==> src/rtl/ram_delay_line_if.sv <==
// Sample-stream and latency-configuration bundle for ram_delay_line.
// The master drives samples and configuration; the slave returns the delayed stream and status.
interface ram_delay_line_if #(
    parameter int unsigned DATA_WIDTH = 10,
    parameter int unsigned NUM_CH     = 1,
    parameter int unsigned ADDR_WIDTH = 8
);
    localparam int unsigned BUS_W = DATA_WIDTH * NUM_CH;

    logic                  ce;
    logic [BUS_W-1:0]      din;
    logic                  flush;
    logic                  cfg_load;
    logic [ADDR_WIDTH-1:0] cfg_latency;
    logic [ADDR_WIDTH-1:0] cur_latency;
    logic                  cfg_err;
    logic                  primed;
    logic [BUS_W-1:0]      dout;
    logic                  dout_valid;

    modport master (
        output ce, din, flush, cfg_load, cfg_latency,
        input  cur_latency, cfg_err, primed, dout, dout_valid
    );

    modport slave (
        input  ce, din, flush, cfg_load, cfg_latency,
        output cur_latency, cfg_err, primed, dout, dout_valid
    );
endinterface

==> src/rtl/ram_delay_line.sv <==
// Block-RAM delay line with programmable latency, priming status, flush and safe latency reload.
// The write pointer free-runs; the read address trails it by the active latency.
module ram_delay_line #(
    parameter int unsigned DATA_WIDTH      = 10,
    parameter int unsigned NUM_CH          = 1,
    parameter int unsigned ADDR_WIDTH      = 8,
    parameter int unsigned DEFAULT_LATENCY = 20,
    parameter int unsigned OUT_REG         = 0
) (
    input  logic              clk,
    input  logic              arst,
    ram_delay_line_if.slave   bus
);
    localparam int unsigned BUS_W = DATA_WIDTH * NUM_CH;
    localparam int unsigned DEPTH = 1 << ADDR_WIDTH;

    logic [BUS_W-1:0]      mem_q [DEPTH];
    logic [ADDR_WIDTH-1:0] wptr_q, wptr_d;
    logic [ADDR_WIDTH-1:0] fill_q, fill_d;
    logic [ADDR_WIDTH-1:0] lat_q, lat_d;
    logic                  primed_q, primed_d;
    logic                  err_q, err_d;
    logic [BUS_W-1:0]      rd_data_q;
    logic                  rd_valid_q;
    logic                  reprime_c;
    logic                  re_c;
    logic [ADDR_WIDTH-1:0] raddr_c;

    assign reprime_c = bus.flush | bus.cfg_load;
    // The sample on a reload/flush cycle is stored but its read is dropped.
    assign re_c      = bus.ce & primed_q & ~reprime_c;
    assign raddr_c   = wptr_q - lat_q;

    // Next-state for pointer, fill counter, latency and status.
    always_comb begin
        wptr_d   = wptr_q;
        fill_d   = fill_q;
        lat_d    = lat_q;
        primed_d = primed_q;
        err_d    = 1'b0;
        if (bus.ce) begin
            wptr_d = wptr_q + ADDR_WIDTH'(1);
        end
        if (bus.cfg_load) begin
            lat_d = (bus.cfg_latency == '0) ? ADDR_WIDTH'(1) : bus.cfg_latency;
            err_d = (bus.cfg_latency == '0);
        end
        if (reprime_c) begin
            fill_d   = '0;
            primed_d = 1'b0;
        end else if (bus.ce && !primed_q) begin
            fill_d   = fill_q + ADDR_WIDTH'(1);
            primed_d = (fill_d == lat_q);
        end
    end

    always_ff @(posedge clk or posedge arst) begin
        if (arst) begin
            wptr_q   <= '0;
            fill_q   <= '0;
            lat_q    <= ADDR_WIDTH'(DEFAULT_LATENCY);
            primed_q <= 1'b0;
            err_q    <= 1'b0;
        end else begin
            wptr_q   <= wptr_d;
            fill_q   <= fill_d;
            lat_q    <= lat_d;
            primed_q <= primed_d;
            err_q    <= err_d;
        end
    end

    // Sample storage; contents are never reset, reads are gated by priming.
    always_ff @(posedge clk) begin
        if (bus.ce) begin
            mem_q[wptr_q] <= bus.din;
        end
    end

    // Read register doubles as the masked/held output stage.
    always_ff @(posedge clk or posedge arst) begin
        if (arst) begin
            rd_data_q  <= '0;
            rd_valid_q <= 1'b0;
        end else begin
            rd_valid_q <= re_c;
            if (re_c) begin
                rd_data_q <= mem_q[raddr_c];
            end
        end
    end

    generate
        if (OUT_REG != 0) begin : g_out_reg
            logic [BUS_W-1:0] out_data_q;
            logic             out_valid_q;

            always_ff @(posedge clk or posedge arst) begin
                if (arst) begin
                    out_data_q  <= '0;
                    out_valid_q <= 1'b0;
                end else begin
                    out_valid_q <= rd_valid_q;
                    if (rd_valid_q) begin
                        out_data_q <= rd_data_q;
                    end
                end
            end

            assign bus.dout       = out_data_q;
            assign bus.dout_valid = out_valid_q;
        end else begin : g_no_out_reg
            assign bus.dout       = rd_data_q;
            assign bus.dout_valid = rd_valid_q;
        end
    endgenerate

    assign bus.cur_latency = lat_q;
    assign bus.cfg_err     = err_q;
    assign bus.primed      = primed_q;
endmodule

==> src/flat_wrapper.sv <==
// flat-port wrapper written by rule: the top's interface ports become plain ports
module ram_delay_line_flat 
#(
    parameter int unsigned DATA_WIDTH      = 10,
    parameter int unsigned NUM_CH          = 1,
    parameter int unsigned ADDR_WIDTH      = 8,
    parameter int unsigned DEFAULT_LATENCY = 20,
    parameter int unsigned OUT_REG         = 0
)
  (clk, arst, bus_ce, bus_din, bus_flush, bus_cfg_load, bus_cfg_latency, bus_cur_latency, bus_cfg_err, bus_primed, bus_dout, bus_dout_valid);
  ram_delay_line_if #(.DATA_WIDTH(DATA_WIDTH), .NUM_CH(NUM_CH), .ADDR_WIDTH(ADDR_WIDTH)) bus_i ();
  input  logic clk;
  input  logic arst;
  input wire logic [$bits(bus_i.ce)-1:0] bus_ce;
  input wire logic [$bits(bus_i.din)-1:0] bus_din;
  input wire logic [$bits(bus_i.flush)-1:0] bus_flush;
  input wire logic [$bits(bus_i.cfg_load)-1:0] bus_cfg_load;
  input wire logic [$bits(bus_i.cfg_latency)-1:0] bus_cfg_latency;
  output wire logic [$bits(bus_i.cur_latency)-1:0] bus_cur_latency;
  output wire logic [$bits(bus_i.cfg_err)-1:0] bus_cfg_err;
  output wire logic [$bits(bus_i.primed)-1:0] bus_primed;
  output wire logic [$bits(bus_i.dout)-1:0] bus_dout;
  output wire logic [$bits(bus_i.dout_valid)-1:0] bus_dout_valid;
  assign bus_i.ce = bus_ce;
  assign bus_i.din = bus_din;
  assign bus_i.flush = bus_flush;
  assign bus_i.cfg_load = bus_cfg_load;
  assign bus_i.cfg_latency = bus_cfg_latency;
  assign bus_cur_latency = bus_i.cur_latency;
  assign bus_cfg_err = bus_i.cfg_err;
  assign bus_primed = bus_i.primed;
  assign bus_dout = bus_i.dout;
  assign bus_dout_valid = bus_i.dout_valid;
  ram_delay_line #(.DATA_WIDTH(DATA_WIDTH), .NUM_CH(NUM_CH), .ADDR_WIDTH(ADDR_WIDTH), .DEFAULT_LATENCY(DEFAULT_LATENCY), .OUT_REG(OUT_REG)) u_core (.clk(clk), .arst(arst), .bus(bus_i));
endmodule
==> config.mk <==
export PLATFORM = asap7
export DESIGN_NAME = ram_delay_line_flat
export DESIGN_NICKNAME = d
export VERILOG_FILES = /design/src/rtl/ram_delay_line_if.sv /design/src/rtl/ram_delay_line.sv /design/src/flat_wrapper.sv
export SDC_FILE = /design/constraint.sdc
export NUM_CORES = 2
export LEC_CHECK = 0
export BUFFER_PORTS_ARGS = -buffer_cell BUFx2_ASAP7_75t_R
export CORE_ASPECT_RATIO = 0.9
export CORE_MARGIN = 0.75
export CORE_UTILIZATION = 25
export CORNER = TC
export CTS_CLUSTER_SIZE = 28
export DETAILED_ROUTE_END_ITERATION = 12
export REMOVE_ABC_BUFFERS = 1
export SYNTH_ARGS = -nofsm -noshare
export SYNTH_HDL_FRONTEND = slang
export SYNTH_SLANG_ARGS = --single-unit
==> constraint.sdc <==
# times in ps, capacitances in fF
create_clock -name clk -period 1460 [get_ports clk]
set_clock_uncertainty 5 [all_clocks]
set_input_delay 365 -clock clk [delete_from_list [all_inputs] [get_ports clk]]
set_output_delay 365 -clock clk [all_outputs]
set_load 0.5 [all_outputs]
==> impl_metrics.json <==
{
  "async_flop_share": 0.0142,
  "p_int_mw": 6.68,
  "cp_top_family": "buffers and inverters",
  "fmax_mhz": 1130,
  "nNetsFinal": 13000,
  "rows": 295,
  "ys_seq_elements": 2597,
  "worstSetupStartpointType": "flop",
  "clock_path_buffers": 4,
  "synth_cell_types": 50,
  "drive_gt1_frac": 0.151,
  "fin_cells": 14100,
  "power.share.clock": 0.183,
  "rsz0062_at_grt": "no",
  "period_minus_slack_ps": 886,
  "cts_setup_buffers": 0,
  "place_congestion": 0.571,
  "wl_m4_mm": 4.95,
  "cts_hold_buf": 0,
  "p_leak_nw": 1580,
  "cpMaxStageDelayCell": "FAx1",
  "synth_top_area_frac": 0.422,
  "first_pass_iters": 4,
  "port_buffers": 43,
  "critical_path_class": "flop to flop",
  "synth_warnings": 1,
  "crit_fanout": 134,
  "arrival_ps": 987,
  "cts_inserted_buffers": 145,
  "switching_share": 0.376,
  "post_cts_resize_count": 0,
  "wl_per_cell_um": 3.31,
  "yosysTopAreaCell": "DFFHQNx1",
  "crit_required_ps": 1561,
  "vias": 122000,
  "drv_slew": 183,
  "power.density_nw_per_um2": 5960,
  "cp.buffers_inverters": 4,
  "grt_max_degree": 159,
  "share_comb_of_total_power": 0.482,
  "worst_pin_slew_ps": 391,
  "die_area_um2": 7320,
  "maxSlewHeadroom": -0.223,
  "syn_area_per_cell_um2": 0.126,
  "finalHoldViolCount": 0,
  "clk_latency_ps": 138,
  "tns_ps": 0,
  "worstHoldPathType": "flop to flop",
  "wl_m2_mm": 19.7,
  "via_per_inst": 8.65,
  "diodes": 0,
  "seqPwrFrac": 0.335,
  "grt_pass1_wl_mm": 65.9,
  "drtIter0Drc": 2674,
  "ys_top_cells_by_area": "DFFHQNx1 42%, AO21x1 17%, NOR2x1 13%",
  "track_usage": 0.0725,
  "htree_levels": 4,
  "cts_tree": "built",
  "cp_slowest_stage_delay_ps": 92,
  "dr_wl_m3_mm": 21.1,
  "n_fill_cell": 29300,
  "utilization": 0.254,
  "clock_sinks": 2597,
  "grt-ovfl-total": 0,
  "grt_pass1_vias": 101000,
  "status": "finished with violations",
  "netSwitchingPower_mw": 4.02,
  "vdd_ir_drop_max_mv": 3.53,
  "area_growth_pct": 1.61,
  "clk_pin_slew_worst_paths_ps": 18,
  "synth_flop_cell": "DFFHQNx1",
  "post-route-period-util": 0.607,
  "coreArea_um2": 7060,
  "start_util": 0.250,
  "route.detailed.drc": 0,
  "dpl.hpwl_mm": 27.1,
  "netlist_area_um2": 1770,
  "violations": "slew limit",
  "ioPinCount": 44,
  "maxCapViolations": 0,
  "cp-end-kind": "flop",
  "setup_viol": 0,
  "postSynthCellCount": 14100,
  "power_mw": 10.7,
  "die_w_um": 90.1,
  "worstPathCellList": "INVx2 > NAND2x1 > FAx1 > BUFx3 > BUFx10 > BUFx6f > AND3x1 > OR3x1 > AO21x1 > AND2x2 > AO32x1 > OR4x1 > NAND3x1 > OA211x2",
  "ant_nets": 0,
  "cts_root_buffer": "BUFx24",
  "dp_cells": 13900,
  "ys_seq_area_frac": 0.430,
  "wl_mm": 46.7,
  "fp.dieH_um": 81.3
}
## cells by family after synthesis
kind of cell	count (synthesis)	synth area share
flops	2597	0.430
buf+inv	1641	0.0653
simple gates	5678	0.285
xor+xnor	32	0.00293
other cells	1	0.0000247
compound gates	4097	0.216
fa+ha+maj	6	0.000528
## state kept, by name (all words and copies together), names as in the netlist
register                cells
u_core.wptr_q               8
u_core.bus.dout            10
u_core.mem_q             2560
u_core.bus.cur_latency      8
u_core.bus.dout_valid       1
u_core.bus.primed           1
u_core.fill_q               8
u_core.bus.cfg_err          1
## synthesized netlist by cell type (8+ instances only)
cell type    number
AO21x1         3342
DFFHQNx1       2560
NOR2x1         2556
BUFx2          1408
AND3x1         1155
AND2x2          799
OR3x1           460
NAND2x1         350
OA211x2         297
OA21x2          224
INVx1           178
OR4x1           137
OR2x2           100
AOI21x1          91
AND4x1           69
BUFx3            40
DFFASRHQNx1      37
AO32x1           28
XNOR2x2          24
NOR3x1           23
NAND3x1          19
OA22x2           17
OAI21x1          17
AOI22x1          15
AOI211x1         10
AO222x2           9
AO221x1           8
## metrics by stage
| step | cell area, um^2 | worst slack, ps | hold WS [ps] |
|---|---|---|---|
| finish | 1800 | 574 | 60.0 |
| global route | 1800 | 574 | 61.0 |
| CTS | 1790 | 602 | 60.1 |
| detailed placement | 1710 | 552 | 59.4 |
| global placement | 1710 | 554 | 59.4 |
| floorplan | 1660 | -28364 | 58.4 |
## worst paths after layout
kind	cells after the start	endpoint	from	slack, ps
max in group asynchronous	3	u_core.bus.cur_latency[4]$_DFFE_PP1P_	arst	1112
setup reg to reg	14	u_core.bus.dout[8]$_DFFE_PP0P_	u_core.bus.cur_latency[0]$_DFFE_PP0P_	574
setup / recovery	14	u_core.bus.dout[8]$_DFFE_PP0P_	u_core.bus.cur_latency[0]$_DFFE_PP0P_	574
hold reg to reg	2	u_core.mem_q[242][3]$_DFFE_PP_	u_core.mem_q[242][3]$_DFFE_PP_	60
hold / removal	2	u_core.mem_q[242][3]$_DFFE_PP_	u_core.mem_q[242][3]$_DFFE_PP_	60
min in group asynchronous	3	u_core.bus.cfg_err$_DFF_PP0_	arst	262
## tightest hold or removal path, delay by kind of cell, from the launching register on
| kind | cells | cell delay [ps] |
|---|---|---|
| flip-flops | 1 | 54 |
| AND/OR/NAND/NOR | 1 | 10 |
| AO/OA/AOI/OAI | 1 | 16 |
## layout by cell type (no fill, tap or decap), types with 15 or more instances in the layout
cell            n
AND2x2        799
AND3x1       1155
AND4x1         69
AO21x1       3342
AO32x1         28
AOI21x1        91
AOI22x1        15
BUFx10         34
BUFx2          56
BUFx24        159
BUFx3          96
BUFx4f         23
BUFx6f         35
DFFASRHQNx1    37
DFFHQNx1     2560
INVx1         176
INVx3          16
NAND2x1       350
NAND3x1        19
NOR2x1       2556
NOR3x1         23
OA211x2       297
OA21x2        224
OA22x2         17
OAI21x1        17
OR2x2         100
OR3x1         460
OR4x1         137
TIEHIx1        37
XNOR2x2        25
## per-layer routing
metal  global-route usage  vias up  part of all wire
M1                      -    45100                 -
M4                 0.0192      530              0.11
M5                0.00824       26             0.017
M6                0.00171        2            0.0025
M7                      0        -          0.000043
M2                  0.186    69400              0.42
M3                  0.139     7039              0.45
## power groups by stage
stage	clock network, mW	logic [mW]	registers, mW
after detailed placement	0	5.04	3.66
after global placement	0	5.04	3.66
after CTS	1.97	5.06	3.59
after floorplan	0	3.94	3.63
after global routing	2.03	5.32	3.62
final	1.96	5.16	3.59
## area by class of cell
class / instances / area, um^2 / area share
multi-input cells: 9813 / 891 / 0.496
flip-flops and latches: 2597 / 761 / 0.423
clock buffers: 221 / 75.7 / 0.0422
well taps: 1035 / 30.2 / 0.0168
repair buffers: 193 / 22.9 / 0.0128
inverters: 185 / 8.30 / 0.00462
clock inverters: 36 / 5.32 / 0.00296
tie cells: 37 / 1.62 / 0.000901
Power figures use the tool's default switching activity.
